[src/rtl/sim_pkg.sv]
// Shared simulation-harness definitions: dump FSM states and memory constants.
package sim_pkg;

    typedef enum logic [2:0] {
        RUN   = 3'd0,
        FETCH = 3'd1,
        LATCH = 3'd2,
        EMIT  = 3'd3,
        DONE  = 3'd4
    } dump_state_t;

    localparam logic [31:0] TOHOST_ADDR_DEFAULT = 32'h8000_1000;
    localparam int          WORD_BYTES          = 4;

endpackage

[src/rtl/signature_dumper_if.sv]
// Bundle of snoop, dump-port and signature-stream signals between the dumper and the harness.
interface signature_dumper_if #(
    parameter int ADDR_W = 32,
    parameter int DATA_W = 32
);
    // Stream handshake: a word transfers on every clock edge where sig_valid and
    // sig_ready are both high; while sig_valid is high and sig_ready low, sig_data
    // is held and sig_valid stays asserted until the transfer happens.
    logic [ADDR_W-1:0] sig_begin;
    logic [ADDR_W-1:0] sig_end;
    logic              snoop_we;
    logic [ADDR_W-1:0] snoop_addr;
    logic [DATA_W-1:0] snoop_wdata;
    logic              core_halt;
    logic              mem_re;
    logic [ADDR_W-1:0] mem_addr;
    logic [DATA_W-1:0] mem_rdata;
    logic              sig_valid;
    logic [DATA_W-1:0] sig_data;
    logic              sig_ready;
    logic [DATA_W-2:0] exit_code;
    logic              done;

    modport master (
        input  sig_begin, sig_end, snoop_we, snoop_addr, snoop_wdata, mem_rdata, sig_ready,
        output core_halt, mem_re, mem_addr, sig_valid, sig_data, exit_code, done
    );

    modport slave (
        output sig_begin, sig_end, snoop_we, snoop_addr, snoop_wdata, mem_rdata, sig_ready,
        input  core_halt, mem_re, mem_addr, sig_valid, sig_data, exit_code, done
    );
endinterface

[src/rtl/signature_dumper.sv]
// Detects the tohost halt store, stalls the core and streams the [sig_begin, sig_end)
// signature window out of data memory one word at a time.
module signature_dumper
    import sim_pkg::*;
#(
    parameter int                ADDR_W      = 32,
    parameter int                DATA_W      = 32,
    parameter logic [ADDR_W-1:0] TOHOST_ADDR = ADDR_W'(TOHOST_ADDR_DEFAULT)
) (
    input  logic                clk,
    input  logic                reset,
    signature_dumper_if.master  bus,
    output dump_state_t         o_dbg_state
);

    dump_state_t       r_state;
    dump_state_t       w_next_state;
    logic [ADDR_W-1:0] r_ptr;
    logic [DATA_W-1:0] r_sig_data;
    logic [DATA_W-2:0] r_exit_code;
    logic              w_halt_store;
    logic [ADDR_W-1:0] w_ptr_next;

    assign w_halt_store = bus.snoop_we && (bus.snoop_addr == TOHOST_ADDR) && bus.snoop_wdata[0];
    assign w_ptr_next   = r_ptr + ADDR_W'(WORD_BYTES);

    always_comb begin
        w_next_state = r_state;
        case (r_state)
            RUN: begin
                if (w_halt_store) begin
                    w_next_state = (bus.sig_begin == bus.sig_end) ? DONE : FETCH;
                end
            end
            FETCH: w_next_state = LATCH;
            LATCH: w_next_state = EMIT;
            EMIT: begin
                if (bus.sig_ready) begin
                    w_next_state = (w_ptr_next == bus.sig_end) ? DONE : FETCH;
                end
            end
            DONE:    w_next_state = DONE;
            default: w_next_state = RUN;
        endcase
    end

    always_ff @(posedge clk) begin
        if (reset) begin
            r_state     <= RUN;
            r_ptr       <= '0;
            r_sig_data  <= '0;
            r_exit_code <= '0;
        end else begin
            r_state <= w_next_state;
            // Only the first halt store is honoured; later ones arrive outside RUN.
            if (r_state == RUN && w_halt_store) begin
                r_ptr       <= bus.sig_begin;
                r_exit_code <= bus.snoop_wdata[DATA_W-1:1];
            end
            if (r_state == LATCH) begin
                r_sig_data <= bus.mem_rdata;
            end
            if (r_state == EMIT && bus.sig_ready) begin
                r_ptr <= w_ptr_next;
            end
        end
    end

    // Every output is a register or a decode of r_state, so no input reaches an output combinationally.
    assign bus.core_halt = (r_state != RUN);
    assign bus.mem_re    = (r_state == FETCH);
    assign bus.mem_addr  = r_ptr;
    assign bus.sig_valid = (r_state == EMIT);
    assign bus.sig_data  = r_sig_data;
    assign bus.exit_code = r_exit_code;
    assign bus.done      = (r_state == DONE);
    assign o_dbg_state   = r_state;

endmodule

[src/flat_wrapper.sv]
// flat-port wrapper written by rule: the top's interface ports become plain ports
module signature_dumper_flat import sim_pkg::*;
#(
    parameter int                ADDR_W      = 32,
    parameter int                DATA_W      = 32,
    parameter logic [ADDR_W-1:0] TOHOST_ADDR = ADDR_W'(TOHOST_ADDR_DEFAULT)
)
  (clk, reset, o_dbg_state, bus_sig_begin, bus_sig_end, bus_snoop_we, bus_snoop_addr, bus_snoop_wdata, bus_mem_rdata, bus_sig_ready, bus_core_halt, bus_mem_re, bus_mem_addr, bus_sig_valid, bus_sig_data, bus_exit_code, bus_done);
  signature_dumper_if #(.ADDR_W(ADDR_W), .DATA_W(DATA_W)) bus_i ();
  input  logic clk;
  input  logic reset;
  output dump_state_t o_dbg_state;
  input wire logic [$bits(bus_i.sig_begin)-1:0] bus_sig_begin;
  input wire logic [$bits(bus_i.sig_end)-1:0] bus_sig_end;
  input wire logic [$bits(bus_i.snoop_we)-1:0] bus_snoop_we;
  input wire logic [$bits(bus_i.snoop_addr)-1:0] bus_snoop_addr;
  input wire logic [$bits(bus_i.snoop_wdata)-1:0] bus_snoop_wdata;
  input wire logic [$bits(bus_i.mem_rdata)-1:0] bus_mem_rdata;
  input wire logic [$bits(bus_i.sig_ready)-1:0] bus_sig_ready;
  output wire logic [$bits(bus_i.core_halt)-1:0] bus_core_halt;
  output wire logic [$bits(bus_i.mem_re)-1:0] bus_mem_re;
  output wire logic [$bits(bus_i.mem_addr)-1:0] bus_mem_addr;
  output wire logic [$bits(bus_i.sig_valid)-1:0] bus_sig_valid;
  output wire logic [$bits(bus_i.sig_data)-1:0] bus_sig_data;
  output wire logic [$bits(bus_i.exit_code)-1:0] bus_exit_code;
  output wire logic [$bits(bus_i.done)-1:0] bus_done;
  assign bus_i.sig_begin = bus_sig_begin;
  assign bus_i.sig_end = bus_sig_end;
  assign bus_i.snoop_we = bus_snoop_we;
  assign bus_i.snoop_addr = bus_snoop_addr;
  assign bus_i.snoop_wdata = bus_snoop_wdata;
  assign bus_i.mem_rdata = bus_mem_rdata;
  assign bus_i.sig_ready = bus_sig_ready;
  assign bus_core_halt = bus_i.core_halt;
  assign bus_mem_re = bus_i.mem_re;
  assign bus_mem_addr = bus_i.mem_addr;
  assign bus_sig_valid = bus_i.sig_valid;
  assign bus_sig_data = bus_i.sig_data;
  assign bus_exit_code = bus_i.exit_code;
  assign bus_done = bus_i.done;
  signature_dumper #(.ADDR_W(ADDR_W), .DATA_W(DATA_W), .TOHOST_ADDR(TOHOST_ADDR)) u_core (.clk(clk), .reset(reset), .bus(bus_i), .o_dbg_state(o_dbg_state));
endmodule
[config.mk]
export PLATFORM = asap7
export DESIGN_NAME = signature_dumper_flat
export DESIGN_NICKNAME = d
export VERILOG_FILES = /design/src/rtl/sim_pkg.sv /design/src/rtl/signature_dumper_if.sv /design/src/rtl/signature_dumper.sv /design/src/flat_wrapper.sv
export SDC_FILE = /design/constraint.sdc
export NUM_CORES = 1
export LEC_CHECK = 0
export BUFFER_PORTS_ARGS = -buffer_cell BUFx2_ASAP7_75t_R
export CORE_ASPECT_RATIO = 0.6
export CORE_MARGIN = 1
export CORE_UTILIZATION = 53
export CORNER = WC
export CTS_BUF_LIST = BUFx16f_ASAP7_75t_R
export CTS_CLUSTER_DIAMETER = 50
export DETAILED_ROUTE_END_ITERATION = 6
export PLACE_DENSITY_LB_ADDON = 0.3
export SYNTH_ARGS = -nofsm -noshare
export SYNTH_HDL_FRONTEND = slang
export SYNTH_SLANG_ARGS = --single-unit
[constraint.sdc]
# times in ps, capacitances in fF
create_clock -name clk -period 695 [get_ports clk]
set_input_delay 69.5 -clock clk [delete_from_list [all_inputs] [get_ports clk]]
set_output_delay 69.5 -clock clk [all_outputs]
set_load 1 [all_outputs]
# After elaboration in Yosys (flattened, before gate mapping)
# Index checks and enable logic that the tools add are counted.
dict set report word_totals {
  wordCells 29
  inputBits 164
  out_inout_bits 102
  regBits 98
}
dict set report op_classes {
  reduce_logical 8
  n_addsub 1
  mux 7
  n_eq_ne 9
}
# op n
set ops {}
lappend ops {{32-bit == test} 2}
lappend ops {{32-bit two-way mux} 2}
lappend ops {{32-bit by 3-bit adder with 32-bit output (second input constant)} 1}
lappend ops {{32-bit == test (second input constant)} 1}
lappend ops {{3-bit case mux with 5 select lines} 1}
lappend ops {{3-bit two-way mux} 4}
lappend ops {{3-bit by 2-bit == test with 1-bit output (second input constant)} 2}
lappend ops {{1-bit logical AND} 4}
lappend ops {{3-bit by 1-bit == test with 1-bit output (second input constant)} 1}
lappend ops {{3-bit == test (second input constant)} 1}
lappend ops {{3-bit logical NOT} 1}
lappend ops {{3-bit nonzero test} 1}
lappend ops {{2-bit by 1-bit inequality test with 1-bit output (second input constant)} 1}
lappend ops {{2-bit inequality test (second input constant)} 1}
lappend ops {{2-bit AND reduction} 1}
lappend ops {{2-bit nonzero test} 1}

# Depth between registers and ports, before layout
# Gate-level depths: netlist of run 1.
dict set report depth {
  word_depth 6
  mapped_depth 9
  depth_no_buf 8
}

# Least setup slack after synthesis of run 1
# OpenSTA, ideal clock, no wires.
dict set report synth_timing {
  path_kind {reg-to-reg}
  startpoint {register u_core.r_ptr[4], in the netlist u_core.bus.mem_addr[4]}
  endpoint {register u_core.r_state[2], in the netlist u_core.o_dbg_state[2]}
  stages_incl_launch_ff 10
  period_less_slack_ps 588.3
  setup_ps 28.6
  t_arrival_ps 559.7
  n_path_buf 2
  t_required_ps 666.4
  path_slack_ps 106.7
  cell_sequence {DFFHQNx1 -> BUFx6f -> OR5x2 -> OR3x1 -> BUFx2 -> OR3x1 -> NAND3x1 -> AND5x1 -> AND5x1 -> AO31x2}
}
dict set report synth_via {
  elab_chain_cells 5
}
# element line_no
set synth_lines {}
lappend synth_lines {{start, declared} signature_dumper.sv:18} ;# logic [ADDR_W-1:0] r_ptr;
lappend synth_lines {{start signal, assigned} signature_dumper.sv:57} ;# r_ptr <= bus.sig_begin;
lappend synth_lines {{start signal, assigned} signature_dumper.sv:64} ;# r_ptr <= w_ptr_next;
lappend synth_lines {{32-bit by 3-bit adder with 32-bit output} signature_dumper.sv:25} ;# assign w_ptr_next = r_ptr + ADDR_W'(WORD_BYTES);
lappend synth_lines {{32-bit == test} signature_dumper.sv:39} ;# w_next_state = (w_ptr_next == bus.sig_end) ? DONE : FETCH;
lappend synth_lines {{3-bit two-way mux} signature_dumper.sv:39}
lappend synth_lines {{3-bit two-way mux} signature_dumper.sv:38} ;# if (bus.sig_ready) begin
lappend synth_lines {{3-bit case mux with 5 select lines} signature_dumper.sv:29} ;# case (r_state)
lappend synth_lines {{end signal, assigned} signature_dumper.sv:54} ;# r_state <= w_next_state;
lappend synth_lines {{end, declared} signature_dumper.sv:16} ;# dump_state_t r_state;
# Every way passes these cells. The select of a mux whose other input is x is not followed.
# A chain may end at the register's enable or synchronous reset.

# Worst setup path after layout of run 1
dict set report layout_timing {
  startpoint {register u_core.r_ptr[6], in the netlist u_core.bus.mem_addr[6]}
  endpoint {register u_core.r_state[0], in the netlist u_core.o_dbg_state[0]}
}
# The elaborated chain is that of the path after synthesis.

==> summary.txt, run 1 <==
CTS
  – Max Root-Sink Buffers: 2
  – Reg clk slew, reported paths: 20 ps
  – Sink Count: 98
  – CTS Buf Count: 9
  – Setup bufs post-CTS: 0
  – Clock tree root buffer cell: BUFx16f
  – Post-CTS Hold Fix Bufs: 0
  – CTS resizes: 0
  – CTS tree: done
  – Worst-skew pair later-pin latency: 69 ps
  – H-Tree Depth: 3

Layout
  – Final Core Density: 64.29%
  – Nets: 1194
  – Share of layout cells above drive strength 1: 56.14%
  – Final Cell Area: 121.4 sq um
  – Diodes inserted: 0
  – Synth-to-Final Area Change: 17.94%
  – Fillers: 1067

Synth
  – Synth async-reset ratio: 0%
  – Synth top area share: 27.77%
  – Yosys Warn Count: 1
  – Syn Std Cell Area: 102.9 sq um
  – Ys flop type: DFFHQNx1
  – Synth area leader: DFFHQNx1
  – Syn_nets: 1012
  – Leading post-synthesis cells by cell area: DFFHQNx1 28%, OA211x2 8.0%, BUFx2 7.4%
  – Post-synthesis cell count: 848
  – Syn Area/Cell: 0.1214 sq um
  – Seq/Total Area, Yosys: 27.77%
  – Register bit total from synthesis: 98
  – Netlist cell types: 43

Route
  – Vias/cell: 7.783
  – Wirelength per Cell: 2.519 um
  – M3 wire len: 1048 um
  – # DRC: 0
  – 1st-pass router iterations: 4
  – M4 Wirelength: 520 um
  – Total wire length: 2804 um
  – DR top layer: M6
  – Initial DRC Count: 231
  – Vias: 8662
  – Post-route ant nets: 0
  – Routed length on M2: 1097 um

Placement
  – Port-buffer cells: 265
  – Hpwl dp: 2214 um
  – GP Congestion: 0.6385
  – Area after DPL: 117.4 sq um

Critical path
  – CP cell instances: OR5x2 -> OR4x1 -> OR3x1 -> AO32x1 -> OR5x1 -> OR5x1 -> OA21x2
  – WP buf/inv: 0
  – Critical-path maximum fanout: 6
  – Worst path slowest cell: OR5x2
  – CP Class: reg2reg
  – Crit. End Element: flop
  – Largest delay contributor family on the critical path: simple AND/OR/NAND/NOR gates
  – CP most frequent cell: OR5x1
  – Data arrival, critical path: 690 ps
  – Required time of the critical path: 755 ps
  – CP startpoint kind: flop
  – Max stage delay on crit path: 114 ps

Floorplan
  – Die W: 19.99 um
  – Overall die height: 12.79 um
  – CORE AREA: 188.8 sq um
  – Die area: 255.7 sq um
  – I/O Pins: 266
  – Initial Util: 54.51%
  – Row count: 39

Global routing
  – Vias in the first global route: 7757
  – All-Layer GR Usage: 12.91%
  – Largest net degree at the start of global routing: 70
  – First-pass GRT wire length: 4159 um
  – GR Overflow Total: 0

Power
  – PwrDens: 2524 nW/um^2
  – Max rail drop VDD: 1.567 mV
  – Leakage: 1684 nW

Timing
  – RSZ-0062 raised after global routing: false
  – Minimum clock period: 629.8 ps
  – Final count of hold timing violations: 0
  – Clock Skew: 6.184 ps
  – FMAX: 1.588 GHz
  – Slew @ Worst Pin: 233.7 ps
  – Final Cycle Share: 90.62%
  – Final setup fails: 0
  – Slew Viols, Final: 0
  – Slew HR: 26.98%
  – TNS Setup: 0 ps

Min path
  – Worst Hold Class: in2reg

Outcome
  – Status: finished clean

Flow run
  – Number of max-cap violations: 0
[kinds of logic after synthesis]
group / after synthesis / synth area share [%]
compound gates: 221 / 24.71
buf+inv: 231 / 13.45
simple gates: 215 / 21.14
flops: 98 / 27.77
xor+xnor: 83 / 12.94
[final cells by class]
class                   count  area [sq um]  area share (%)
flip-flops and latches     98         28.58           23.55
well taps                  78         2.274           1.874
repair buffers            283         20.78           17.12
inverters                 119         5.249           4.325
clock buffers               9         2.887           2.379
clock inverters             7         1.108          0.9130
multi-input cells         519         60.49           49.84
[registers in the layout, summed over array words and instances (netlist names)]
register and cells:
u_core.bus.mem_addr 32, u_core.bus.sig_data 32, u_core.bus.exit_code 31, u_core.o_dbg_state 3
[per-layer routing]
metal | vias up | GRT usage, %
M3 | 828 | 19.97
M6 | 0 | 0
M2 | 4434 | 31.98
M4 | 159 | 8.347
M7 | - | 0
M1 | 3237 | -
M5 | 4 | 3.920
[placed cells by master, fill, tap and decap left out, types with 2 or more instances in the layout]
master,n
AO21x1,47
AND5x1,5
BUFx16f,9
OA21x2,42
OAI21x1,6
OAI22x1,2
XNOR2x2,44
DFFHQNx1,98
INVx5,4
AO221x1,7
INVx2,2
AO32x1,20
NAND2x1,14
AND2x2,14
AND3x1,13
BUFx6f,2
AO31x2,2
NOR2x1,26
OR5x1,6
NAND3x1,3
OA211x2,71
AOI211x1,3
AND4x1,7
XOR2x2,39
OR5x2,5
OR4x2,6
OA31x2,6
INVx1,117
BUFx2,281
OR3x1,24
OR4x1,27
CKINVDCx8,2
AOI21x1,9
OR2x4,2
OR2x2,42
NOR3x1,18
[stage by stage]
| step | hold slack (ps) | instances | setup slack (ps) | total power (W) |
|---|---|---|---|---|
| floorplan | 97.89 | 848 | 106.7 | 0.0001584 |
| global placement | 113.2 | 1097 | 85.06 | 0.0001760 |
| detailed placement | 113.3 | 1097 | 79.23 | 0.0001762 |
| CTS | 50.28 | 1113 | 73.37 | 0.0003067 |
| global route | 47.55 | 1113 | 53.07 | 0.0003127 |
| finish | 51.52 | 1113 | 65.20 | 0.0003063 |
[worst paths after layout]
path,cells past startpoint,from,endpoint,slack [ps]
worst max-delay path,7,u_core.bus.mem_addr[6],u_core.o_dbg_state[0],65
worst max register to register,7,u_core.bus.mem_addr[6],u_core.o_dbg_state[0],65
worst min register to register,2,u_core.bus.exit_code[7],u_core.bus.exit_code[7],114
worst min-delay path,2,bus_mem_rdata[8],u_core.bus.sig_data[8],52
[Yosys cell counts (20+ instances only)]
library cell	n
AO21x1	47
AO32x1	20
BUFx2	104
DFFHQNx1	98
INVx1	119
NOR2x1	26
OA211x2	71
OA21x2	42
OR2x2	42
OR3x1	24
OR4x1	27
XNOR2x2	44
XOR2x2	39
[report_power, final]
group | switching, W | internal [W] | total, W
Sequential | 0.00000000000000816 | 0.000132 | 0.000132
Clock | 0.0000586 | 0.0000751 | 0.000134
Combinational | 0.0000157 | 0.0000232 | 0.0000402
Total | 0.0000742 | 0.000230 | 0.000306
Power figures use the tool's default switching activity.
==> run 2: changes to the inputs <==
--- a/config.mk
+++ b/config.mk
@@ -6,13 +6,14 @@
 export NUM_CORES = 1
 export LEC_CHECK = 0
 export BUFFER_PORTS_ARGS = -buffer_cell BUFx2_ASAP7_75t_R
-export CORE_ASPECT_RATIO = 0.6
+export CORE_ASPECT_RATIO = 0.5
 export CORE_MARGIN = 1
 export CORE_UTILIZATION = 53
 export CORNER = WC
 export CTS_BUF_LIST = BUFx16f_ASAP7_75t_R
 export CTS_CLUSTER_DIAMETER = 50
 export DETAILED_ROUTE_END_ITERATION = 6
+export GPL_TIMING_DRIVEN = 0
 export PLACE_DENSITY_LB_ADDON = 0.3
 export SYNTH_ARGS = -nofsm -noshare
 export SYNTH_HDL_FRONTEND = slang
==> summary.txt, run 2 (synthesized netlist as in run 1, its figures left out) <==
CTS
  – Sink Count: 98 (unchanged)
  – CTS resizes: 0 (unchanged)
  – CTS Buf Count: 9 (unchanged)
  – H-Tree Depth: 3 (unchanged)
  – Worst-skew pair later-pin latency: 68 ps (about the same)
  – Clock tree root buffer cell: BUFx16f
  – Setup bufs post-CTS: 0 (unchanged)
  – CTS tree: done
  – Post-CTS Hold Fix Bufs: 0 (unchanged)
  – Max Root-Sink Buffers: 2 (unchanged)
  – Reg clk slew, reported paths: 18 ps (about the same)

Layout
  – Most frequent cells in the layout: 367 x BUFx2, 119 x INVx1, 98 x DFFHQNx1
  – Nets: 1286 (+7.7%)
  – Fillers: 1075 (+0.75%)
  – Non-filler cells, final: 1198 (+7.6%)
  – Diodes inserted: 0 (unchanged)
  – Share of layout cells above drive strength 1: 59.50% (+3.4 points)
  – Synth-to-Final Area Change: 24.00%
  – Most common cell after layout, fill and taps aside: BUFx2

Floorplan
  – Initial Util: 53.86% (-0.65 points)
  – Row count: 36 (-7.7%)
  – Die W: 21.71 um (+8.6%)
  – I/O Pins: 266 (unchanged)
  – Overall die height: 11.85 um (-7.3%)
  – CORE AREA: 191.1 sq um (+1.2%)
  – Die area: 257.3 sq um (+0.61%)

Route
  – Vias/cell: 7.557 (-2.9%)
  – Vias: 9053 (+4.5%)
  – Wirelength per Cell: 2.362 um (-6.2%)
  – Total wire length: 2830 um (+0.93%)
  – Initial DRC Count: 185 (-20%)
  – # DRC: 0 (unchanged)
  – 1st-pass router iterations: 4 (unchanged)
  – Post-route ant nets: 0 (unchanged)

Placement
  – GP Congestion: 0.6014 (-5.8%)
  – Hpwl dp: 2249 um (+1.6%)
  – Port-buffer cells: 263 (-0.75%)
  – DP Worst Slack: 62.77 ps (-16.46 ps)
  – DP Cell Count: 1183 (+7.8%)

Critical path
  – CP Class: reg2reg
  – Largest delay contributor family on the critical path: simple AND/OR/NAND/NOR gates
  – Critical Path Stages: 9 (+2)
  – Data arrival, critical path: 685 ps (-5 ps)
  – Reg2reg path depth: 9 (+2)
  – Worst path slowest cell: OR5x2
  – Critical-path maximum fanout: 9 (+3)
  – Crit. End Element: flop
  – Required time of the critical path: 742 ps (-13 ps)
  – CP most frequent cell: AND5x1
  – CP startpoint kind: flop
  – WP buf/inv: 2 (+2)
  – Max stage delay on crit path: 104 ps (-9 ps)
  – CP cell instances: BUFx6f -> OR5x2 -> OR3x1 -> BUFx2 -> NOR2x1 -> XNOR2x2 -> AND5x1 -> AND5x1 -> AO31x2

Timing
  – Final Cycle Share: 91.80% (+1.2 points)
  – Clock Skew: 4.975 ps (-1.209 ps)
  – Slew @ Worst Pin: 127.5 ps (-106.2 ps)
  – Slew Viols, Final: 0 (unchanged)
  – Final setup fails: 0 (unchanged)
  – Minimum clock period: 638.0 ps (+8.189 ps)
  – TNS Setup: 0 ps (unchanged)
  – Slew HR: 60.16% (+33 points)
  – FMAX: 1.567 GHz (-1.3%)
  – Setup slack after layout: 57.01 ps (-8.189 ps)
  – RSZ-0062 raised after global routing: false
  – Final count of hold timing violations: 0 (unchanged)

Global routing
  – First-pass GRT wire length: 4289 um (+3.1%)
  – GR Overflow Total: 0 (unchanged)
  – Vias in the first global route: 8501 (+9.6%)
  – All-Layer GR Usage: 13.17% (+0.26 points)
  – Largest net degree at the start of global routing: 17 (-76%)

Flow run
  – Number of max-cap violations: 0 (unchanged)

Min path
  – Min-Delay Path Depth: 2 (unchanged)
  – Worst Hold Class: in2reg

Power
  – Max rail drop VDD: 1.385 mV (-12%)
  – Leakage: 1874 nW (+11%)
  – PwrDens: 2367 nW/um^2 (-6.2%)

Outcome
  – Status: finished clean
## run 2: cell count changes in the layout (fill, tap and decap cells not counted), sizes merged
cell	delta
BUF	+92
CKINVDC	-2
INV	+1
## run 2: report_power, final
group / internal (W) / switching (W) / total [W]
clock network: 0.0000732 / 0.0000554 / 0.000129
logic: 0.0000237 / 0.0000157 / 0.0000409
registers: 0.000132 / 0.00000000000000797 / 0.000133
## run 2: cell type report
type,count,area (sq um),area share [%]
multi-input cells,519,60.49,47.41
clock inverters,6,0.5395,0.4228
flip-flops and latches,98,28.58,22.39
repair buffers,263,19.17,15.03
clock buffers,9,2.887,2.262
plain buffers,112,8.631,6.764
well taps,72,2.100,1.645
inverters,119,5.205,4.079
## run 2: stage by stage
step           utilization (%)  area, sq um  hold WS [ps]  total power [W]
5_1_grt                  66.79        127.6         62.24        0.0003079
4_1_cts                  66.79        127.6         58.26        0.0003027
2_1_floorplan                -        102.9         97.89        0.0001584
6_report                 66.79        127.6         60.20        0.0003021
3_3_place_gp             65.00        124.2         101.4        0.0001764
3_5_place_dp             65.00        124.2         101.8        0.0001769
## run 2: path summary, 6_finish.rpt
path | startpoint | to | slack [ps]
max | u_core.bus.mem_addr[4] | u_core.o_dbg_state[2] | 57
min | reset | u_core.bus.mem_addr[23] | 60
max reg2reg | u_core.bus.mem_addr[4] | u_core.o_dbg_state[2] | 57
min reg2reg | u_core.bus.mem_addr[4] | u_core.bus.mem_addr[4] | 102
## run 2: routing by layer
metal | wire [um] | GRT usage (%) | vias up
M1 | - | - | 3420
M5 | 180 | 4.629 | 0
M7 | 0 | 0 | -
M4 | 361 | 4.484 | 214
M6 | 0 | 0 | 0
M2 | 994 | 28.31 | 4632
M3 | 1294 | 26.82 | 787
==> run 3: changes to the inputs <==
--- a/config.mk
+++ b/config.mk
@@ -8,7 +8,7 @@
 export BUFFER_PORTS_ARGS = -buffer_cell BUFx2_ASAP7_75t_R
 export CORE_ASPECT_RATIO = 0.5
 export CORE_MARGIN = 1
-export CORE_UTILIZATION = 53
+export CORE_UTILIZATION = 43
 export CORNER = WC
 export CTS_BUF_LIST = BUFx16f_ASAP7_75t_R
 export CTS_CLUSTER_DIAMETER = 50
==> summary.txt, run 3 (synthesized netlist as in run 1, its figures left out) <==
Placement
  – Port-buffer cells: 263 (unchanged)
  – DP Worst Slack: 62.64 ps (-0.1277 ps)
  – GP Congestion: 0.5809 (-3.4%)
  – Hpwl dp: 2354 um (+4.7%)

Global routing
  – All-Layer GR Usage: 11.26% (-1.9 points)
  – GR Overflow Total: 0 (unchanged)
  – Vias in the first global route: 8458 (-0.51%)
  – First-pass GRT wire length: 4322 um (+0.77%)
  – Largest net degree at the start of global routing: 16 (-1)

CTS
  – Reg clk slew, reported paths: 19 ps (about the same)
  – CTS resizes: 0 (unchanged)
  – Max Root-Sink Buffers: 2 (unchanged)
  – Setup bufs post-CTS: 0 (unchanged)
  – CTS tree: done
  – Sink Count: 98 (unchanged)
  – Worst-skew pair later-pin latency: 69 ps (about the same)
  – Post-CTS Hold Fix Bufs: 0 (unchanged)
  – CTS Buf Count: 9 (unchanged)
  – Clock tree root buffer cell: BUFx16f
  – H-Tree Depth: 3 (unchanged)

Layout
  – Nets: 1286 (unchanged)
  – Most common cell after layout, fill and taps aside: BUFx2
  – Share of layout cells above drive strength 1: 59.33% (-0.18 points)
  – Synth-to-Final Area Change: 24.58%
  – Diodes inserted: 0 (unchanged)
  – Most frequent cells in the layout: 367 x BUFx2, 121 x INVx1, 98 x DFFHQNx1
  – Final Core Density: 54.41% (-12 points)

Route
  – DR top layer: M5
  – Post-route ant nets: 0 (unchanged)
  – Initial DRC Count: 218 (+18%)
  – 1st-pass router iterations: 4 (unchanged)
  – Vias: 9103 (+0.55%)
  – Vias/cell: 7.548 (-0.11%)
  – # DRC: 0 (unchanged)
  – Total wire length: 2928 um (+3.5%)
  – Routed length on M2: 1096 um (+10%)
  – M3 wire len: 1384 um (+7.0%)
  – Wirelength per Cell: 2.428 um (+2.8%)
  – M4 Wirelength: 255 um (-29%)

Timing
  – Slew Viols, Final: 0 (unchanged)
  – Slew HR: 58.75% (-1.4 points)
  – Setup slack after layout: 55.06 ps (-1.948 ps)
  – Minimum clock period: 639.9 ps (+1.948 ps)
  – RSZ-0062 raised after global routing: false
  – TNS Setup: 0 ps (unchanged)
  – Slew @ Worst Pin: 132.0 ps (+4.507 ps)
  – WHS: 62.64 ps (+2.436 ps)
  – Clock Skew: 6.726 ps (+1.751 ps)
  – Final Cycle Share: 92.08% (+0.28 points)
  – Final count of hold timing violations: 0 (unchanged)
  – FMAX: 1.563 GHz (-0.30%)
  – Final setup fails: 0 (unchanged)

Floorplan
  – Initial Util: 43.68% (-10 points)
  – CORE AREA: 235.6 sq um (+23%)
  – I/O Pins: 266 (unchanged)
  – Overall die height: 12.94 um (+9.2%)
  – Die area: 308.9 sq um (+20%)
  – Die W: 23.88 um (+10%)
  – Row count: 40 (+11%)

Power
  – Max rail drop VDD: 3.141 mV (+130%)
  – Leakage: 1883 nW (+0.47%)
  – PwrDens: 2448 nW/um^2 (+3.4%)
  – Tot Pwr: 0.0003138 W (+3.9%)

Critical path
  – Largest delay contributor family on the critical path: simple AND/OR/NAND/NOR gates
  – Worst path slowest cell: OR5x2
  – Data arrival, critical path: 700 ps (+15 ps)
  – Max stage delay on crit path: 102 ps (-3 ps)
  – CP cell instances: BUFx4f -> OR5x2 -> OR4x1 -> AO32x1 -> AO211x2 -> OR5x1 -> OR4x1 -> OA21x2
  – Crit. End Element: flop
  – Required time of the critical path: 755 ps (+13 ps)
  – CP Class: reg2reg
  – CP startpoint kind: flop
  – Critical-path maximum fanout: 8 (-1)
  – CP most frequent cell: OR4x1
  – WP buf/inv: 1 (-1)

Outcome
  – Status: finished clean

Min path
  – Worst Hold Class: in2reg

Flow run
  – Number of max-cap violations: 0 (unchanged)
-- run 3: through the flow --
| stage | instance area (sq um) | std cells |
|---|---|---|
| floorplan | 102.9 | 848 |
| global placement | 124.4 | 1191 |
| detailed placement | 124.4 | 1191 |
| CTS | 128.2 | 1206 |
| global route | 128.2 | 1206 |
| finish | 128.2 | 1206 |
-- run 3: worst paths after layout --
check,from,end,slack [ps],cells after the start
worst min register to register,u_core.bus.mem_addr[4],u_core.bus.mem_addr[4],102,2
worst max register to register,u_core.bus.mem_addr[3],u_core.o_dbg_state[0],55,8
worst min-delay path,reset,u_core.bus.mem_addr[23],63,2
worst max-delay path,u_core.bus.mem_addr[3],u_core.o_dbg_state[0],55,8
-- run 3: final cells by class --
type	count	area, sq um
tap	80	2.333
timing repair buffer	263	19.17
clock inverter	4	0.2624
buffer	112	8.631
sequential	98	28.58
clock buffer	11	3.528
fill	1320	107.4
multi-input combinational	519	60.49
inverter	119	5.205
-- run 3: where the power goes --
group | switching (W) | internal, W
clock | 0.0000540 | 0.0000863
combinational | 0.0000156 | 0.0000237
sequential | 0.00000000000000809 | 0.000132
-- run 3: routing by layer --
metal  global-route usage [%]  vias up
M7                          0        -
M6                          0        0
M5                      4.365        0
M4                      2.717      236
M3                      23.07      659
M2                      24.78     4788
M1                          -     3420
-- run 3: worst register-to-register path, delay by kind of cell, from the launching register on --
kind	cells	stage delay, ps
AOI/OAI and AO/OA	3	170
buffers and inverters	1	42
DFF	1	79
and+or+nand+nor	4	341
